File: src/rtl/lap_display_ctrl.sv
// lap_display_ctrl
//   Display-selection controller for the stopwatch. Captures split times
//   into a ring buffer, holds a fresh split on the display for HOLD_TICKS
//   cycles, lets the user browse stored laps newest to oldest, and drives
//   six BCD digits in either min/sec/centisec or hr/min/sec format.
//
// Ports
//   clk          system clock (100 Hz)
//   rst_n        synchronous active-low reset
//   key          format toggle, level; acts on rising edge
//   parziale     split capture, level; acts on rising edge
//   recall       browse stored laps, level; acts on rising edge
//   clear        erase lap memory, level; acts on rising edge
//   centisec/sec/min/hr   live time
//   disp0..disp5 BCD digits, disp0 least significant (registered)
//   lap_idx      ordinal of the displayed lap, 1 = newest, 0 when live
//   lap_count    number of laps stored
//   show_lap     high when the digits show a stored lap (registered)
//
// state  | meaning
// -------+-----------------------------------------------------------
// LIVE   | live time on the display
// HOLD   | freshly captured split shown until hold_cnt expires
// RECALL | browsing stored laps; lap_idx selects which one, no timeout

module lap_display_ctrl #(
    parameter int HOLD_TICKS = 500,
    parameter int NUM_LAPS   = 8,
    parameter int IDX_W      = 4
) (
    input  logic             clk,
    input  logic             rst_n,
    input  logic             key,
    input  logic             parziale,
    input  logic             recall,
    input  logic             clear,
    input  logic [6:0]       centisec,
    input  logic [5:0]       sec,
    input  logic [5:0]       min,
    input  logic [4:0]       hr,
    output logic [3:0]       disp0,
    output logic [3:0]       disp1,
    output logic [3:0]       disp2,
    output logic [3:0]       disp3,
    output logic [3:0]       disp4,
    output logic [3:0]       disp5,
    output logic [IDX_W-1:0] lap_idx,
    output logic [IDX_W-1:0] lap_count,
    output logic             show_lap
);

    localparam int PTR_W = (NUM_LAPS > 1) ? $clog2(NUM_LAPS) : 1;
    localparam int HC_W  = (HOLD_TICKS > 1) ? $clog2(HOLD_TICKS) : 1;
    localparam logic [HC_W-1:0]  HOLD_LAST = HC_W'(HOLD_TICKS - 1);
    localparam logic [IDX_W-1:0] LAPS_MAX  = IDX_W'(NUM_LAPS);

    typedef enum logic [1:0] {
        LIVE   = 2'd0,
        HOLD   = 2'd1,
        RECALL = 2'd2
    } state_t;

    state_t           state_q, state_d;
    logic             mode_q, mode_d;
    logic [PTR_W-1:0] wr_ptr_q, wr_ptr_d;
    logic [IDX_W-1:0] count_q, count_d;
    logic [IDX_W-1:0] idx_q, idx_d;
    logic [HC_W-1:0]  hold_cnt_q, hold_cnt_d;

    logic key_r, parz_r, recall_r, clear_r;
    logic key_p, parz_p, recall_p, clear_p;
    logic cap_en;

    // Lap slot layout: {centisec[6:0], sec[5:0], min[5:0], hr[4:0]}
    logic [23:0]      lap_mem [NUM_LAPS];
    logic [PTR_W-1:0] rd_slot;
    logic [23:0]      src;
    logic [6:0]       src_cs, src_sec, src_min, src_hr;
    logic [23:0]      digits_d;

    function automatic logic [3:0] tens(input logic [6:0] v);
        logic [6:0] q;
        q = v / 7'd10;
        return q[3:0];
    endfunction

    function automatic logic [3:0] units(input logic [6:0] v);
        logic [6:0] r;
        r = v % 7'd10;
        return r[3:0];
    endfunction

    assign key_p    = key      & ~key_r;
    assign parz_p   = parziale & ~parz_r;
    assign recall_p = recall   & ~recall_r;
    assign clear_p  = clear    & ~clear_r;

    // Clear outranks capture, so a simultaneous clear leaves memory untouched.
    assign cap_en = rst_n & parz_p & ~clear_p;

    always_comb begin
        state_d    = state_q;
        wr_ptr_d   = wr_ptr_q;
        count_d    = count_q;
        idx_d      = idx_q;
        hold_cnt_d = hold_cnt_q;
        mode_d     = mode_q ^ key_p;

        if (clear_p) begin
            state_d    = LIVE;
            wr_ptr_d   = '0;
            count_d    = '0;
            idx_d      = '0;
            hold_cnt_d = '0;
        end else if (parz_p) begin
            state_d    = HOLD;
            wr_ptr_d   = wr_ptr_q + PTR_W'(1);
            idx_d      = IDX_W'(1);
            hold_cnt_d = '0;
            if (count_q != LAPS_MAX)
                count_d = count_q + IDX_W'(1);
        end else if (recall_p) begin
            hold_cnt_d = '0;
            unique case (state_q)
                LIVE: begin
                    if (count_q != '0) begin
                        state_d = RECALL;
                        idx_d   = IDX_W'(1);
                    end
                end
                HOLD: begin
                    if (count_q >= IDX_W'(2)) begin
                        state_d = RECALL;
                        idx_d   = IDX_W'(2);
                    end else begin
                        state_d = LIVE;
                        idx_d   = '0;
                    end
                end
                RECALL: begin
                    if (idx_q == count_q) begin
                        state_d = LIVE;
                        idx_d   = '0;
                    end else begin
                        idx_d = idx_q + IDX_W'(1);
                    end
                end
                default: begin
                    state_d = LIVE;
                    idx_d   = '0;
                end
            endcase
        end else if (state_q == HOLD) begin
            if (hold_cnt_q == HOLD_LAST) begin
                state_d    = LIVE;
                idx_d      = '0;
                hold_cnt_d = '0;
            end else begin
                hold_cnt_d = hold_cnt_q + HC_W'(1);
            end
        end
    end

    // HOLD always has lap_idx = 1, so one subtraction serves both views.
    assign rd_slot = wr_ptr_q - idx_q[PTR_W-1:0];

    always_comb begin
        src = {centisec, sec, min, hr};
        if (state_q != LIVE)
            src = lap_mem[rd_slot];
        src_cs  = src[23:17];
        src_sec = {1'b0, src[16:11]};
        src_min = {1'b0, src[10:5]};
        src_hr  = {2'b00, src[4:0]};
        if (mode_q)
            digits_d = {tens(src_hr), units(src_hr), tens(src_min), units(src_min),
                        tens(src_sec), units(src_sec)};
        else
            digits_d = {tens(src_min), units(src_min), tens(src_sec), units(src_sec),
                        tens(src_cs), units(src_cs)};
    end

    always_ff @(posedge clk) begin
        if (cap_en)
            lap_mem[wr_ptr_q] <= {centisec, sec, min, hr};
    end

    always_ff @(posedge clk) begin
        if (!rst_n) begin
            state_q    <= LIVE;
            mode_q     <= 1'b0;
            wr_ptr_q   <= '0;
            count_q    <= '0;
            idx_q      <= '0;
            hold_cnt_q <= '0;
            key_r      <= 1'b0;
            parz_r     <= 1'b0;
            recall_r   <= 1'b0;
            clear_r    <= 1'b0;
            {disp5, disp4, disp3, disp2, disp1, disp0} <= '0;
            show_lap   <= 1'b0;
        end else begin
            state_q    <= state_d;
            mode_q     <= mode_d;
            wr_ptr_q   <= wr_ptr_d;
            count_q    <= count_d;
            idx_q      <= idx_d;
            hold_cnt_q <= hold_cnt_d;
            key_r      <= key;
            parz_r     <= parziale;
            recall_r   <= recall;
            clear_r    <= clear;
            {disp5, disp4, disp3, disp2, disp1, disp0} <= digits_d;
            show_lap   <= (state_q != LIVE);
        end
    end

    assign lap_idx   = idx_q;
    assign lap_count = count_q;

endmodule

File: config.mk
export PLATFORM = ihp-sg13g2
export DESIGN_NAME = lap_display_ctrl
export DESIGN_NICKNAME = d
export VERILOG_FILES = /design/src/rtl/lap_display_ctrl.sv
export SDC_FILE = /design/constraint.sdc
export NUM_CORES = 1
export LEC_CHECK = 0
export BUFFER_PORTS_ARGS = -buffer_cell sg13g2_buf_4
export CORE_ASPECT_RATIO = 0.9
export CORE_MARGIN = 20
export CORE_UTILIZATION = 50
export CTS_BUF_LIST = sg13g2_buf_8 sg13g2_buf_16
export DETAILED_ROUTE_END_ITERATION = 7
export MAX_ROUTING_LAYER = Metal4
export PLACE_DENSITY = 0.72
export REMOVE_ABC_BUFFERS = 1
export SLEW_MARGIN = 20
export SYNTH_ARGS = -nofsm -noshare
export SYNTH_HDL_FRONTEND = slang
export SYNTH_SLANG_ARGS = --single-unit
File: constraint.sdc
create_clock -name clk -period 2 [get_ports clk]
set_input_delay 0.4 -clock clk [delete_from_list [all_inputs] [get_ports clk]]
set_output_delay 0.4 -clock clk [all_outputs]
set_load 0.05 [all_outputs]
File: ihp-sg13g2_excerpts/config.mk
# Some lines of ihp-sg13g2/config.mk
# A value set with ?= is a default, which the design's own settings replace.
export DONT_USE_CELLS += \
sg13g2_lgcp_1 \
sg13g2_sighold \
sg13g2_slgcp_1 \
sg13g2_dfrbp_2
export IO_PLACER_V ?= Metal2
export IO_PLACER_H ?= Metal3
export MIN_ROUTING_LAYER    ?= Metal2
export MAX_ROUTING_LAYER    ?= Metal5
File: ihp-sg13g2_excerpts/tech.lef
# Some lines of ihp-sg13g2/lef/sg13g2_tech.lef
LAYER Metal2
  TYPE ROUTING ;
  DIRECTION VERTICAL ;
  PITCH 0.48 ;
  WIDTH 0.20 ;
END Metal2
LAYER Metal3
  TYPE ROUTING ;
  DIRECTION HORIZONTAL ;
  PITCH 0.42 ;
  WIDTH 0.20 ;
END Metal3
LAYER Metal4
  TYPE ROUTING ;
  DIRECTION VERTICAL ;
  PITCH 0.48 ;
  WIDTH 0.20 ;
END Metal4
LAYER Metal5
  TYPE ROUTING ;
  DIRECTION HORIZONTAL ;
  PITCH 0.42 ;
  WIDTH 0.20 ;
END Metal5
# Some lines of ihp-sg13g2/lef/sg13g2_stdcell.lef
SITE CoreSite
  CLASS CORE ;
  SIZE 0.48 BY 3.78 ;
END CoreSite
File: ihp-sg13g2_excerpts/setRC.tcl
# Some lines of ihp-sg13g2/setRC.tcl
# Resistance in kohm and capacitance in pF, per um of wire. Final timing uses extracted values instead.
set_layer_rc -layer Metal2 -resistance 2.53519E-03 -capacitance 1.69121E-04
set_layer_rc -layer Metal3 -resistance 1.54329E-03 -capacitance 1.82832E-04
set_layer_rc -layer Metal4 -resistance 6.31424E-04 -capacitance 1.66454E-04
set_layer_rc -layer Metal5 -resistance 6.84051E-04 -capacitance 8.57431E-05
set_wire_rc -signal -resistance 2.07259E-03 -capacitance 1.73072E-04
set_wire_rc -clock -resistance 2.48603E-03 -capacitance 1.44812E-04
File: ihp-sg13g2_excerpts/cells.lib
/* Excerpt of the cell library that the flow read, with its values unchanged. It holds, for a
   selection of cell families, the type with the most instances after synthesis of run 1. Some cells
   of the worst setup path after synthesis of run 1 are included. Delay tables are given for some
   arcs of that path, cut to the rows and columns near its slews and loads. Of an arc's conditions,
   only those that set its delay on the path are kept. Further tables are examples, with their first
   few index points only. Everything else is left out. */
/* ihp-sg13g2/lib/sg13g2_stdcell_typ_1p20V_25C.lib */
library (sg13g2_stdcell_typ_1p20V_25C) {
  delay_model : table_lookup;
  capacitive_load_unit (1,pf);
  leakage_power_unit : "1pW";
  time_unit : "1ns";
  voltage_unit : "1V";
  input_threshold_pct_fall : 50;
  input_threshold_pct_rise : 50;
  nom_temperature : 25;
  nom_voltage : 1.2;
  output_threshold_pct_fall : 50;
  output_threshold_pct_rise : 50;
  slew_lower_threshold_pct_fall : 20;
  slew_lower_threshold_pct_rise : 20;
  slew_upper_threshold_pct_fall : 80;
  slew_upper_threshold_pct_rise : 80;
  operating_conditions (sg13g2_stdcell_typ_1p20V_25C) {
    process : 1;
    temperature : 25;
    voltage : 1.2;
  }
  power_lut_template (POWER_7x7ds1) {
    variable_1 : input_transition_time;
    variable_2 : total_output_net_capacitance;
  }
  lu_table_template (TIMING_DELAY_7x7ds1) {
    variable_1 : input_net_transition;
    variable_2 : total_output_net_capacitance;
  }
  power_lut_template (passive_POWER_7x1ds1) {
    variable_1 : input_transition_time;
  }
  cell (sg13g2_a221oi_1) {
    area : 14.5152;
    pin (Y) {
      direction : "output";
      function : "!((A1*A2)+(B1*B2)+C1)";
      timing () {
        related_pin : "B1";
        timing_sense : negative_unate;
        timing_type : combinational;
        when : "(A1 * !A2 * B2 * !C1)";
        cell_rise (TIMING_DELAY_7x7ds1) {
          index_1 ("0.0186, 0.0966, 0.174, 0.3294");
          index_2 ("0.001, 0.0234");
          values ( \
            "0.0954356, 0.296232", \
            "0.122105, 0.32595", \
            "0.141586, 0.351917", \
            "0.169938, 0.40228" \
          );
        }
      }
    }
    pin (A1) {
      direction : "input";
      capacitance : 0.00296655;
    }
    pin (A2) {
      direction : "input";
      capacitance : 0.00300247;
    }
    pin (B1) {
      direction : "input";
      capacitance : 0.00292453;
    }
    pin (B2) {
      direction : "input";
      capacitance : 0.00302059;
    }
    pin (C1) {
      direction : "input";
      capacitance : 0.0028559;
    }
  }
  cell (sg13g2_dfrbpq_1) {
    area : 48.9888;
    cell_leakage_power : 510.516;
    pin (Q) {
      direction : "output";
      function : "IQ";
      timing () {
        related_pin : "CLK";
        timing_sense : non_unate;
        timing_type : rising_edge;
        cell_rise (TIMING_DELAY_7x7ds1) {
          index_1 ("0.0186, 0.0966");
          index_2 ("0.039, 0.0648, 0.108");
          values ( \
            "0.264872, 0.336742, 0.456284", \
            "0.303134, 0.374646, 0.494267" \
          );
        }
      }
    }
    pin (CLK) {
      direction : "input";
      capacitance : 0.00276968;
      internal_power () {
        rise_power (passive_POWER_7x1ds1) {
          index_1 ("0.0186, 0.0966");
          values ( \
            "0.0110468, 0.0106605" \
          );
        }
      }
    }
    pin (D) {
      direction : "input";
      capacitance : 0.00141962;
    }
    pin (RESET_B) {
      direction : "input";
      capacitance : 0.00508666;
    }
    ff (IQ,IQN) {
      clear : "RESET_B'";
      clocked_on : "CLK";
      next_state : "D";
    }
  }
  cell (sg13g2_mux2_1) {
    area : 18.144;
    cell_leakage_power : 246.339;
    pin (X) {
      direction : "output";
      function : "(!S*A0)+(S*A1)";
      internal_power () {
        related_pin : "S";
        rise_power (POWER_7x7ds1) {
          index_1 ("0.0186, 0.0966");
          index_2 ("0.001, 0.0234");
          values ( \
            "0.00907677, 0.00945737", \
            "0.00898543, 0.00934673" \
          );
        }
      }
    }
    pin (A0) {
      direction : "input";
      capacitance : 0.00278055;
    }
    pin (A1) {
      direction : "input";
      capacitance : 0.00288461;
    }
    pin (S) {
      direction : "input";
      capacitance : 0.00505031;
    }
  }
  cell (sg13g2_mux2_2) {
    area : 19.9584;
    pin (X) {
      direction : "output";
      function : "(!S*A0)+(S*A1)";
      timing () {
        related_pin : "S";
        timing_sense : negative_unate;
        timing_type : combinational;
        when : "(A0 * !A1)";
        cell_fall (TIMING_DELAY_7x7ds1) {
          index_1 ("0.0186, 0.0966");
          index_2 ("0.001, 0.0468, 0.078");
          values ( \
            "0.15996, 0.238554, 0.27659", \
            "0.193317, 0.272163, 0.310003" \
          );
        }
      }
    }
    pin (A0) {
      direction : "input";
      capacitance : 0.00277208;
    }
    pin (A1) {
      direction : "input";
      capacitance : 0.00287527;
    }
    pin (S) {
      direction : "input";
      capacitance : 0.00504218;
    }
  }
  cell (sg13g2_nand3_1) {
    area : 9.072;
    pin (Y) {
      direction : "output";
      function : "!(A*B*C)";
      timing () {
        related_pin : "C";
        timing_sense : negative_unate;
        timing_type : combinational;
        cell_fall (TIMING_DELAY_7x7ds1) {
          index_1 ("0.0186, 0.0966, 0.174");
          index_2 ("0.001, 0.0234, 0.039");
          values ( \
            "0.0571511, 0.192513, 0.285443", \
            "0.0828929, 0.223763, 0.317191", \
            "0.099889, 0.250183, 0.344842" \
          );
        }
      }
    }
    pin (A) {
      direction : "input";
      capacitance : 0.00287977;
    }
    pin (B) {
      direction : "input";
      capacitance : 0.00300949;
    }
    pin (C) {
      direction : "input";
      capacitance : 0.00297917;
    }
  }
  cell (sg13g2_nor2_1) {
    area : 7.2576;
    cell_leakage_power : 82.9235;
    pin (Y) {
      direction : "output";
      function : "!(A+B)";
    }
    pin (A) {
      direction : "input";
      capacitance : 0.00304068;
    }
    pin (B) {
      direction : "input";
      capacitance : 0.00291906;
    }
  }
  cell (sg13g2_nor2_2) {
    area : 10.8864;
    pin (Y) {
      direction : "output";
      function : "!(A+B)";
      timing () {
        related_pin : "B";
        timing_sense : negative_unate;
        timing_type : combinational;
        cell_fall (TIMING_DELAY_7x7ds1) {
          index_1 ("0.0186, 0.0966, 0.174");
          index_2 ("0.001, 0.0234");
          values ( \
            "0.0197571, 0.0476104", \
            "0.0386333, 0.0870498", \
            "0.0485818, 0.112864" \
          );
        }
      }
    }
    pin (A) {
      direction : "input";
      capacitance : 0.00580332;
    }
    pin (B) {
      direction : "input";
      capacitance : 0.00560432;
    }
  }
  cell (sg13g2_xor2_1) {
    area : 14.5152;
    pin (X) {
      direction : "output";
      function : "(A^B)";
      timing () {
        related_pin : "A";
        timing_sense : positive_unate;
        timing_type : combinational;
        when : "!B";
        cell_rise (TIMING_DELAY_7x7ds1) {
          index_1 ("0.0186, 0.0966");
          index_2 ("0.0234, 0.039");
          values ( \
            "0.20564, 0.296091", \
            "0.241829, 0.332504" \
          );
        }
      }
    }
    pin (A) {
      direction : "input";
      capacitance : 0.00574527;
    }
    pin (B) {
      direction : "input";
      capacitance : 0.00513561;
    }
  }
}
# Cells and area after synthesis of run 1, for the excerpt's cell types
synth_cell_usage:
  columns: ["cell", "count", "total_area_um2"]
  rows:
  - ["dfrbpq_1", 242, 11855.3]
  - ["mux2_1", 239, 4336.4]
  - ["nor2_1", 85, 616.9]
  - ["nand3_1", 29, 263.1]
  - ["a221oi_1", 25, 362.9]
  - ["xor2_1", 11, 159.7]
  - ["mux2_2", 6, 119.8]
  - ["nor2_2", 2, 21.8]
  - ["types not in the excerpt (35)", 500, 5722.2]
  - ["all cells", 1139, 23458.0]

# Slew, load and delay along the worst setup path after synthesis of run 1
# No wires, ideal clock.
synth_path_start:
  kind: "register to register"
  launch_clock_arrival_ns: 0.0000
synth_arcs:
  columns: ["cell", "pins", "edge_in_out", "in_slew_ns", "output_load_pF", "arc_delay_ns"]
  rows:
  - ["dfrbpq_1", "CLK->Q", "rise->rise", 0.0000, 0.0673, 0.3347]
  - ["buf_16", "A->X", "rise->rise", 0.2792, 0.0315, 0.1486]
  - ["xor2_1", "A->X", "rise->rise", 0.0342, 0.0265, 0.2306]
  - ["buf_8", "A->X", "rise->rise", 0.2437, 0.0403, 0.1507]
  - ["mux2_2", "S->X", "rise->fall", 0.0430, 0.0061, 0.1792]
  - ["a22oi_1", "A2->Y", "fall->rise", 0.0413, 0.0056, 0.0975]
  - ["nand3_1", "C->Y", "rise->fall", 0.0893, 0.0114, 0.1458]
  - ["a221oi_1", "B1->Y", "fall->rise", 0.1213, 0.0083, 0.1951]
  - ["nor2_2", "B->Y", "rise->fall", 0.1722, 0.0130, 0.0825]
  - ["mux2_1", "S->X", "fall->fall", 0.0568, 0.0029, 0.1289]
  - ["a221oi_1", "B1->Y", "fall->rise", 0.0368, 0.0112, 0.1931]
  - ["and2_1", "B->X", "rise->rise", 0.2082, 0.0031, 0.1362]
  - ["a221oi_1", "B2->Y", "rise->fall", 0.0316, 0.0028, 0.0625]
  - ["a21o_1", "A2->X", "fall->fall", 0.0678, 0.0014, 0.1215]
synth_path_end:
  arrival_ns: 2.2068
  required_time_ns: 1.8810
  setup_slack_ns: -0.3258

==> results.md, run 1 <==
- Status: finished with violations
- Failing checks: negative setup slack
- Pin count of the biggest net entering global routing: 9
- Hold Crit Start: recall
- Avg Cell Area, Syn: 20.6 sq um
- Mapped cell area: 0.0235 sq mm
- Final wirelength: about 46 mm
- FP Rows: 53
- Unique masters post-synth: 43
- Cells after DPL: 1567
- Area Growth Syn to Fin: 25.3%
- Pre-antenna DRT Iters: 4
- Simple logic cell fraction of the synthesized area: 11.5%
- Post-synthesis compound-gate area fraction: under 10%
- Flop pwr share: a little over half
- Number of global-route vias before repair: 10000
- Crit path kind: flop to flop
- Detail Placement HPWL: between 30 and 40 mm
- Via/cell ratio: approximately 5.9
- Slew HR: roughly 83%
- Yosys warnings: 1
- Pwr/cell area: about 450 mW/mm^2
- Worst-Skew Late Latency: ~0.30 ns
- CTS H-tree lvls: 3
- Post-synthesis xor/xnor area fraction: 1.98%
- HP Class: primary input to flop
- Reg2Reg Depth: 13
- Final WS setup: -0.189 ns
- Gate power share: 14.5%
- FF-to-FF End: disp0[1]$_SDFF_PN0_
- CP Launch Type: flop
- Min Clock Period, post-route: 2.19 ns
- Pre-CTS setup slack: -0.184 ns
- Final setup fails: 17
- Seq cells post-synth: roughly 240
- Kind of end point of the critical path: flop
- Crit path DAT: 2.37 ns
- Leakage: between 1000 and 1500 nW
- CTS tree: built
- Overflow after GRT: 0
- Maximum vdd drop: 42800 uV
- Actual transition at the worst max-transition pin: roughly 0.43 ns
- Die width: ~270 um
- Diodes inserted: 0
- Via Count: 9633
- Part of the cycle the worst path needs: 109%
- Finished Layout Cells: roughly 1600
- Area leader, netlist: dfrbpq_1
- Net Sw Power: roughly 2.5 mW
- WP data required: 2.18 ns
- Tap Cells: 0
- Die area: approximately 0.066 sq mm
- RSZ-0062 raised after global routing: true
- Clock share of power: 31.3%
- Max-fanout violation count: 0
- CORE AREA: between 0.04 and 0.05 sq mm
- Root Buffer: buf_8
- R2r startpoint: wr_ptr_q[1]$_SDFFE_PP0P_
- Reg-to-reg slack, setup: -0.19 ns
- Synth top area cells: dfrbpq_1 (51%), mux2_1 (18%), mux4_1 (5.4%)
- Max Clock Skew: 0.0122 ns
- Final nets: around 1700
- Initial antenna violation count: 0
- P_int: 10.8 mW
- Initial cell density of the core: 51.4%
- WHS Path Cells: 2
- Hold-fix buffers, CTS: 0
- Drt initial violations: 518
- First-pass GRT wire length: 70.9 mm
- Mapped Cells: 1139
- Area share of the largest cell type after synthesis: slightly above 50%
- Fmax: around 460 MHz
- GRT Resource Usage Total: ~13%
- Post-synthesis mux area share: ~24%
- Layout cell share with drive strength beyond 1: around 15%
- I/O pin cnt: 63
- Total power: 13.3 mW
- PortBufs: 60
- Drt wl/cell: between 20 and 30 um
- Crit-path max FO: 5
- Die height: 245 um
- Post-route ant nets: 0
- Sw frac: between 10% and 20%
- Placer Congestion: 0.596
- Clk slew on worst S/H paths: 0.03 ns
- # DRC: 0
- Largest family of logic cells by synthesized area: multiplexers
- Max Cap Viol: 0
- Num CTS Buffers: 40
- Main synth FF type: dfrbpq_1
- Clk buf depth: 3
- Final Hold Fails: 0
- Hold EP: recall_r$_SDFF_PN0_
- Post-synthesis sequential area ratio: between 50% and 60%
- Slew Limit Fails: 0
- Clock Sinks: about 240
-- worst max path at each step --
stage,startpoint,to,depth (start not counted)
floorplan,lap_idx[0]$_SDFFE_PP0P_,disp4[3]$_SDFF_PN0_,9
global placement,wr_ptr_q[1]$_SDFFE_PP0P_,disp2[2]$_SDFF_PN0_,15
detailed placement,lap_idx[1]$_SDFFE_PP0P_,disp0[1]$_SDFF_PN0_,13
CTS,wr_ptr_q[1]$_SDFFE_PP0P_,disp0[1]$_SDFF_PN0_,15
global route,wr_ptr_q[1]$_SDFFE_PP0P_,disp0[1]$_SDFF_PN0_,15
finish,wr_ptr_q[1]$_SDFFE_PP0P_,disp0[1]$_SDFF_PN0_,13
-- placed cells by master, fill, tap and decap left out, types with 13 or more instances in the layout --
cell type / instances
inv_1: 26
buf_2: 65
nand3_1: 29
buf_4: 73
buf_8: 26
mux2_1: 235
and2_1: 21
nand2b_1: 13
buf_16: 36
mux4_1: 33
nand2_1: 57
tiehi: 242
xnor2_1: 21
dfrbpq_1: 239
a221oi_1: 25
buf_1: 182
nor2_1: 80
o21ai_1: 37
nor3_1: 33
a21oi_1: 31
-- cells in the mapped netlist, drive strengths merged, types with 2 or more instances --
master / count
nor4: 12
buf: 118
a21o: 14
nand3: 29
a22oi: 11
or2: 8
and3: 6
a21oi: 40
nor3: 37
or4: 3
inv: 28
and4: 2
dfrbpq: 242
or3: 4
mux4: 33
nand2b: 14
and2: 22
xnor2: 21
nor2: 87
nor2b: 13
mux2: 245
nand2: 62
o21ai: 37
xor2: 11
nand4: 8
nand3b: 5
a221oi: 25
-- flip-flops by register name (all words and copies together) (netlist names) --
register / cells
lap_mem: 192
lap_count: 4
wr_ptr_q: 3
state_q: 2
disp2: 4
show_lap: 1
disp3: 3
hold_cnt_q: 9
disp5: 3
disp1: 4
disp4: 4
disp0: 4
recall_r: 1
mode_q: 1
key_r: 1
clear_r: 1
lap_idx: 4
parz_r: 1
-- cells by family (layout without fill, tap and decap cells) --
family | Yosys count | count (layout)
other | 2 | 244
buffers and inverters | 146 | 410
muxes | 278 | 278
xor gates and xnor gates | 32 | 32
and+or+nand+nor | 312 | 312
DFF | 242 | 242
AOI/OAI and AO/OA | 127 | 127
-- metrics by stage --
step | hold WS [ns] | utilization, % | instance area, sq um | TNS (ns)
after floorplan | 0.263 | - | 24000 | -114.82
after detailed placement | 0.276 | 59.2 | 27000 | -2.13
after global routing | 0.232 | 64.3 | 29400 | -4.53
after CTS | 0.237 | 63.4 | 29000 | -1.50
final | 0.262 | 64.3 | 29400 | -2.14
after global placement | 0.275 | 59.2 | 27000 | -1.28
-- routing by layer --
| layer | wire length (um) | track usage (%) | up-vias |
|---|---|---|---|
| Metal1 | - | - | 5007 |
| Metal2 | 24900 | 22.7 | 4405 |
| Metal3 | 20200 | 14.3 | 221 |
| Metal4 | 1320 | 0.182 | 0 |
| Metal5 | 0 | - | - |
-- timing repair --
item / in CTS / in global routing
resized for setup: 24 / 42
endpoints found under the setup margin: 17 / 18
setup buffers: 15 / 24
pin swaps: 15 / 35
-- worst max-delay path: stages (launching register included) --
cell	delay [ns]
dfrbpq_2	0.21
xor2_1	0.17
buf_2	0.15
mux2_2	0.20
a22oi_1	0.12
nand3_1	0.18
a221oi_1	0.26
nor2_2	0.08
mux2_1	0.14
a221oi_1	0.18
buf_1	0.12
nor2_1	0.05
a221oi_1	0.09
a21o_1	0.13
-- layout make-up --
type                            instances  area, sq um
Sequential cell                       242        11900
Multi-Input combinational cell        749        10400
Timing Repair Buffer                  340         3510
Fill cell                            2144        16300
Tie cell                              244         1770
Inverter                               28          156
Clock buffer                           42         1710
-- power by group through the flow --
stage	logic (mW)	registers [mW]	clock network, mW
floorplan	1.17	7.31	0
global placement	1.77	7.25	0
detailed placement	1.79	7.26	0
CTS	1.84	7.21	4.19
global route	2.09	7.23	4.36
finish	1.93	7.21	4.15
Power figures use the tool's default switching activity.
==> inputs of run 2 (changes only) <==
--- a/config.mk
+++ b/config.mk
@@ -10,9 +10,9 @@
 export CORE_MARGIN = 20
 export CORE_UTILIZATION = 50
 export CTS_BUF_LIST = sg13g2_buf_8 sg13g2_buf_16
+export CTS_CLUSTER_DIAMETER = 200
 export DETAILED_ROUTE_END_ITERATION = 7
-export MAX_ROUTING_LAYER = Metal4
-export PLACE_DENSITY = 0.72
+export PLACE_DENSITY = 0.69
 export REMOVE_ABC_BUFFERS = 1
 export SLEW_MARGIN = 20
 export SYNTH_ARGS = -nofsm -noshare
==> constraint.sdc (replaced) <==
create_clock -name clk -period 2.3 [get_ports clk]
set_input_delay 0.46 -clock clk [delete_from_list [all_inputs] [get_ports clk]]
set_output_delay 0.46 -clock clk [all_outputs]
set_load 0.05 [all_outputs]
==> run 2 against run 1 <==
  * The flow now finishes without violations
  * Die area stayed put
  * Via count fell by 4.9%
  * Combinational power is 21% lower
  * Setup slack better by 0.28 ns
  * Final cell count is 6.3% lower
  * Hold slack gained 0.038 ns
  * Critical endpoint unchanged
  * Non-clock buffer count down 103
  * Clock skew shrank 0.0037 ns
  * Flip-flop and latch count stayed put
  * Register-to-register slack improved by 0.28 ns
==> results.md, run 2 (synthesized netlist as in run 1, its figures left out) <==
- Status: completed
- HP Class: flop to flop
- Hold Crit Start: lap_mem[0][23]$_DFFE_PP_
- Final WS setup: 0.0892 ns (+0.278 ns)
- Number of global-route vias before repair: 9697 (-3.2%)
- First-pass GRT wire length: 68.4 mm (-3.5%)
- Initial antenna violation count: 0 (unchanged)
- FP Rows: 53 (unchanged)
- Commonest non-fill, non-tap cells in the layout: tiehi (242), dfrbpq_1 (239), mux2_1 (238), buf_1 (136), nor2_1 (80)
- Diodes inserted: 0 (unchanged)
- Tap Cells: 0 (unchanged)
- Area Growth Syn to Fin: 20.8%
- Slowest cell delay on critical path: 0.25 ns (about the same)
- Num CTS Buffers: 40 (unchanged)
- Crit-path max FO: 7 (+2)
- Critical path's top delay family: simple AND/OR/NAND/NOR gates
- Placer Congestion: 0.485 (-19%)
- Most common cell after layout, fill and taps aside: tiehi
- CP bufs+invs: 3 (+1)
- WP data required: 2.47 ns (+0.29 ns)
- Top reg by flops: lap_mem
- Pwr/cell area: 402 mW/mm^2 (-11%)
- Maximum vdd drop: 11000 uV (-74%)
- Via Count: 9158 (-4.9%)
- Overflow after GRT: 0 (unchanged)
- Actual transition at the worst max-transition pin: 0.443 ns (+0.00806 ns)
- Max-fanout violation count: 0 (unchanged)
- Max FFs per register: 192 (unchanged)
- WL Metal2: 23.7 mm (-5.1%)
- Worst hold slack: 0.300 ns (+0.0380 ns)
- Final wirelength: 44.5 mm (-4.1%)
- GRT Resource Usage Total: 8.77% (-3.8 points)
- Metal3 routed WL: 20.1 mm (-0.54%)
- Via/cell ratio: 5.94 (+1.4%)
- Detail Placement HPWL: 34.0 mm (-3.5%)
- CORE AREA: 0.0457 sq mm (unchanged)
- Leakage: 1270 nW (+3.7%)
- Die height: 245 um (unchanged)
- Final TNS setup: 0 ns (+2.14 ns)
- Pin count of the biggest net entering global routing: 9 (unchanged)
- Max Used Layer: Metal5
- Setup crit start: lap_idx[1]$_SDFFE_PP0P_
- Die area: 0.0659 sq mm (unchanged)
- CTS H-tree lvls: 3 (unchanged)
- Clk slew on worst S/H paths: 0.03 ns (about the same)
- Final Hold Fails: 0 (unchanged)
- Fmax: 452 MHz (-0.98%)
- Critical-path top delay cell: or4_1
- Pre-antenna DRT Iters: 4 (unchanged)
- Hold-fix buffers, CTS: 0 (unchanged)
- Part of the cycle the worst path needs: 96.1% (-13 points)
- Kind of end point of the critical path: flop
- Drt initial violations: 399 (-23%)
- Clock Sinks: 242 (unchanged)
- CTS tree: built
- Drt wl/cell: 28.9 um (+2.3%)
- Max Cap Viol: 0 (unchanged)
- Crit path cell chain: xnor2_1, buf_2, buf_8, buf_2, mux2_1, nor2_2, or4_1, a22oi_1, mux2_1, or4_2, nand3_1, nand2_1, a221oi_1, a21o_1
- I/O pin cnt: 63 (unchanged)
- Filler Cells Inserted: 2221 (+3.6%)
- Layout cell share with drive strength beyond 1: 12.2% (-3.1 points)
- Clk buf depth: 3 (unchanged)
- Slew Limit Fails: 0 (unchanged)
- Max Clock Skew: 0.00848 ns (-0.00371 ns)
- R2r startpoint: lap_idx[1]$_SDFFE_PP0P_
- Min Clock Period, post-route: 2.21 ns (+0.0216 ns)
- Post-route ant nets: 0 (unchanged)
- Die width: 268 um (unchanged)
- Root Buffer: buf_8
- Multi-input logic area: 0.0104 sq mm (about the same)
- Final setup fails: 0 (-17)
- Initial cell density of the core: 51.4% (unchanged)
- Crit path DAT: 2.38 ns (about the same)
- CP Launch Type: flop
- Register area: 0.0119 sq mm (unchanged)
- WL Metal4: 771 um (-42%)
- Final nets: 1572 (-6.1%)
- Largest regs: lap_mem x192, hold_cnt_q x9
- Crit path kind: flop to flop
- # DRC: 0 (unchanged)
- Total power: 11.4 mW (-14%)
- PortBufs: 60 (unchanged)
- Pre-CTS setup slack: 0.00644 ns (+0.191 ns)
- Final Util: 62.0% (-2.3 points)
- Worst-Skew Late Latency: 0.29 ns (about the same)
- Slew HR: 82.3% (-0.32 points)
==> run 2: area by class of cell <==
cell class | instances | share of cell area (%)
repair buffers | 237 | 8.67
clock buffers | 42 | 6.03
multi-input cells | 749 | 36.6
tie cells | 244 | 6.25
flip-flops and latches | 242 | 41.9
inverters | 28 | 0.551
==> run 2: worst paths after layout <==
kind                                            endpoint  slack (ns)  cells after the start
worst min register to register  lap_mem[0][23]$_DFFE_PP_        0.30                      2
worst max register to register       disp0[1]$_SDFF_PN0_        0.09                     14
worst max-delay path                 disp0[1]$_SDFF_PN0_        0.09                     14
worst min-delay path            lap_mem[0][23]$_DFFE_PP_        0.30                      2
==> run 2: routing by layer <==
metal   up-vias  track usage, %
Metal1     4806               -
Metal2     4202            21.2
Metal3      146            14.5
Metal4        4               0
Metal5        -               0
==> run 2: metrics by stage <==
stage / instances / area (sq um)
4_1_cts: 1522 / 28000
5_1_grt: 1542 / 28300
3_3_place_gp: 1478 / 26300
3_5_place_dp: 1478 / 26300
6_report: 1542 / 28300
2_1_floorplan: 1263 / 24000
==> run 2: tightest hold or removal path, cell delays in order, from the launching register on <==
cell	delay (ns)
dfrbpq_1	0.18
nand2_1	0.04
o21ai_1	0.05
==> run 2: report_power, final <==
part           total (mW)  switching, mW  internal (mW)
logic                1.52          0.758          0.763
clock network        3.59           1.22           2.37
registers            6.27          0.128           6.14
==> run 2: repair_timing <==
action | 4_1_cts | 5_1_grt
setup endpoints to repair | 1 | 16
setup buffers | 2 | 20
resized for setup | 0 | 33
pin swaps | 1 | 25
==> inputs of run 3 (changes only) <==
--- a/config.mk
+++ b/config.mk
@@ -6,7 +6,7 @@
 export NUM_CORES = 1
 export LEC_CHECK = 0
 export BUFFER_PORTS_ARGS = -buffer_cell sg13g2_buf_4
-export CORE_ASPECT_RATIO = 0.9
+export CORE_ASPECT_RATIO = 2
 export CORE_MARGIN = 20
 export CORE_UTILIZATION = 50
 export CTS_BUF_LIST = sg13g2_buf_8 sg13g2_buf_16
==> run 3 against run 2 <==
  * Maximum frequency shrank 1.3%
  * Clock power grew 10%
  * Critical path depth did not move
  * Highest routed layer unchanged
  * Critical path type unchanged
  * Largest power group unchanged
==> results.md, run 3 (synthesized netlist as in run 1, its figures left out) <==
- Gate power share: 13.5% (about the same)
- Part of the cycle the worst path needs: 97.4% (+1.3 points)
- Max Used Layer: Metal5
- WP data required: 2.40 ns (-0.07 ns)
- Min Clock Period, post-route: 2.24 ns (+0.0291 ns)
- CP Launch Type: flop
- Worst-Skew Late Latency: 0.26 ns (-0.03 ns)
- Critical path's top delay family: compound AO/OA/AOI/OAI gates
- Via/cell ratio: 6.24 (+5.0%)
- Final nets: 1576 (+0.25%)
- Worst hold slack: 0.300 ns (-0.000423 ns)
- FP Rows: 80 (+51%)
- Reg2Reg Depth: 14 (unchanged)
- First-pass GRT wire length: 71.0 mm (+3.8%)
- CTS tree: built
- Status: completed
- P_int: 9.60 mW (+3.5%)
- Pre-antenna DRT Iters: 4 (unchanged)
- Final TNS setup: 0 ns (unchanged)
- Pwr/cell area: 412 mW/mm^2 (+2.6%)
- Final setup fails: 0 (unchanged)
- Max FFs per register: 192 (unchanged)
- PortBufs: 60 (unchanged)
- Slowest cell delay on critical path: 0.25 ns (about the same)
- Commonest non-fill, non-tap cells in the layout: tiehi (242), dfrbpq_1 (239), mux2_1 (234), buf_1 (118), nor2_1 (78)
- Area Growth Syn to Fin: 22.2%
- Clock share of power: 33.5% (+2.0 points)
- Actual transition at the worst max-transition pin: 0.424 ns (-0.0183 ns)
- RSZ-0062 raised after global routing: true
- Die area: 0.0669 sq mm (+1.6%)
- Slew Limit Fails: 0 (unchanged)
- Multi-input logic area: 0.0103 sq mm (-0.38%)
- Final Hold Fails: 0 (unchanged)
- Clk buf depth: 3 (unchanged)
- CORE AREA: 0.0462 sq mm (+1.1%)
- Diodes inserted: 0 (unchanged)
- Final Cell Area: 0.0287 sq mm (+1.2%)
- Crit path cell chain: xnor2_1, buf_2, buf_8, buf_8, buf_8, mux4_1, a221oi_1, buf_4, and2_2, nor2_2, a221oi_1, a21oi_2, nand2_2, o21ai_1
- Fmax: 446 MHz (-1.3%)
- Num CTS Buffers: 40 (unchanged)
- Flop pwr share: 53.1% (-2.0 points)
- CTS H-tree lvls: 3 (unchanged)
- Metal3 routed WL: 17.6 mm (-13%)
- GRT Resource Usage Total: 9.37% (+0.60 points)
- Max Cap Viol: 0 (unchanged)
- CP bufs+invs: 5 (+2)
- Number of global-route vias before repair: 9590 (-1.1%)
- WL Metal4: 2.90 mm (+280%)
- Clk slew on worst S/H paths: 0.03 ns (about the same)
- Placer Congestion: 0.505 (+4.2%)
- Leakage: 1300 nW (+1.8%)
- Clock Sinks: 242 (unchanged)
- HP Class: flop to flop
- Most common cell after layout, fill and taps aside: tiehi
- Die height: 346 um (+41%)
- Initial cell density of the core: 50.8% (-0.53 points)
- Max Clock Skew: 0.0123 ns (+0.00385 ns)
- Stages on worst setup path: 14 (unchanged)
- Layout cell share with drive strength beyond 1: 13.5% (+1.3 points)
- Post-route ant nets: 0 (unchanged)
- Most used cell, CP: buf_8
- Initial antenna violation count: 1 (+1)
- Drt wl/cell: 30.4 um (+5.2%)
- Sw frac: 18.8% (+0.25 points)
- Pin count of the biggest net entering global routing: 9 (unchanged)
- Slew HR: 83.1% (+0.73 points)
- Crit path kind: flop to flop
- WHS Path Cells: 2 (unchanged)
- Register area: 0.0119 sq mm (unchanged)
- Via Count: 9645 (+5.3%)
- Tap Cells: 0 (unchanged)
- Filler Cells Inserted: 2237 (+0.72%)
- Placed inst area: 0.0263 sq mm (+0.17%)
- Die width: 193 um (-28%)
- Detail Placement HPWL: 36.0 mm (+5.8%)
- Overflow after GRT: 0 (unchanged)
- Top reg by flops: lap_mem
- Crit path DAT: 2.34 ns (-0.04 ns)
- Max-fanout violation count: 0 (unchanged)
- Root Buffer: buf_16
- WL Metal2: 26.4 mm (+12%)
- Final wirelength: 46.9 mm (+5.5%)
- Net Sw Power: 2.22 mW (+5.3%)
- Crit-path max FO: 8 (+1)
- # DRC: 0 (unchanged)
- Largest regs: lap_mem x192, hold_cnt_q x9
- Maximum vdd drop: 4770 uV (-57%)
- Drt initial violations: 596 (+49%)
- Critical-path top delay cell: mux4_1
- I/O pin cnt: 63 (unchanged)
- Kind of end point of the critical path: flop
run 3: cell types whose count changed in the layout (fill, tap and decap cells not counted), sizes merged:
cell	before	now
buf	279	283
run 3: final cells by class:
class,count,area share (%)
inverters,28,0.544
multi-input cells,749,36.1
clock buffers,42,6.65
flip-flops and latches,242,41.4
tie cells,244,6.18
repair buffers,241,9.19
run 3: worst paths after layout:
path                             from                        to  slack, ns
max           lap_idx[0]$_SDFFE_PP0P_       disp2[3]$_SDFF_PN0_       0.06
min          lap_mem[0][21]$_DFFE_PP_  lap_mem[0][21]$_DFFE_PP_       0.30
max reg2reg   lap_idx[0]$_SDFFE_PP0P_       disp2[3]$_SDFF_PN0_       0.06
min reg2reg  lap_mem[0][21]$_DFFE_PP_  lap_mem[0][21]$_DFFE_PP_       0.30
run 3: stage by stage:
stage                     setup WS [ns]  total power [mW]  cells  utilization [%]
final                            0.0602              11.8   1546             62.1
after global routing            -0.0834              12.1   1546             62.1
after CTS                       0.00667              11.8   1531             61.4
after detailed placement         -0.234              7.82   1481             57.1
after global placement           -0.209              7.80   1481             57.1
after floorplan                   -2.24              7.38   1263                -
run 3: repair_timing:
item	CTS	global route
hold buffers	0	0
endpoints found under the setup margin	5	14
setup buffers	8	15
gates resized for setup	11	42
pin swaps	4	24
run 3: per-layer routing:
| layer | up-vias | track usage, % |
|---|---|---|
| Metal5 | - | 0 |
| Metal4 | 10 | 0.765 |
| Metal3 | 358 | 12.6 |
| Metal2 | 4444 | 25.4 |
| Metal1 | 4833 | - |
run 3: worst min-delay path: stages (launching register included):
cell and delay (ns):
dfrbpq_1 0.18, nand2_1 0.04, o21ai_1 0.04
run 3: power groups by stage:
stage / Clock [mW] / Sequential [mW] / Combinational, mW
2_1_floorplan: 0 / 6.36 / 1.02
3_3_place_gp: 0 / 6.30 / 1.49
5_1_grt: 4.13 / 6.29 / 1.72
4_1_cts: 3.98 / 6.27 / 1.53
6_report: 3.95 / 6.27 / 1.59
3_5_place_dp: 0 / 6.31 / 1.51
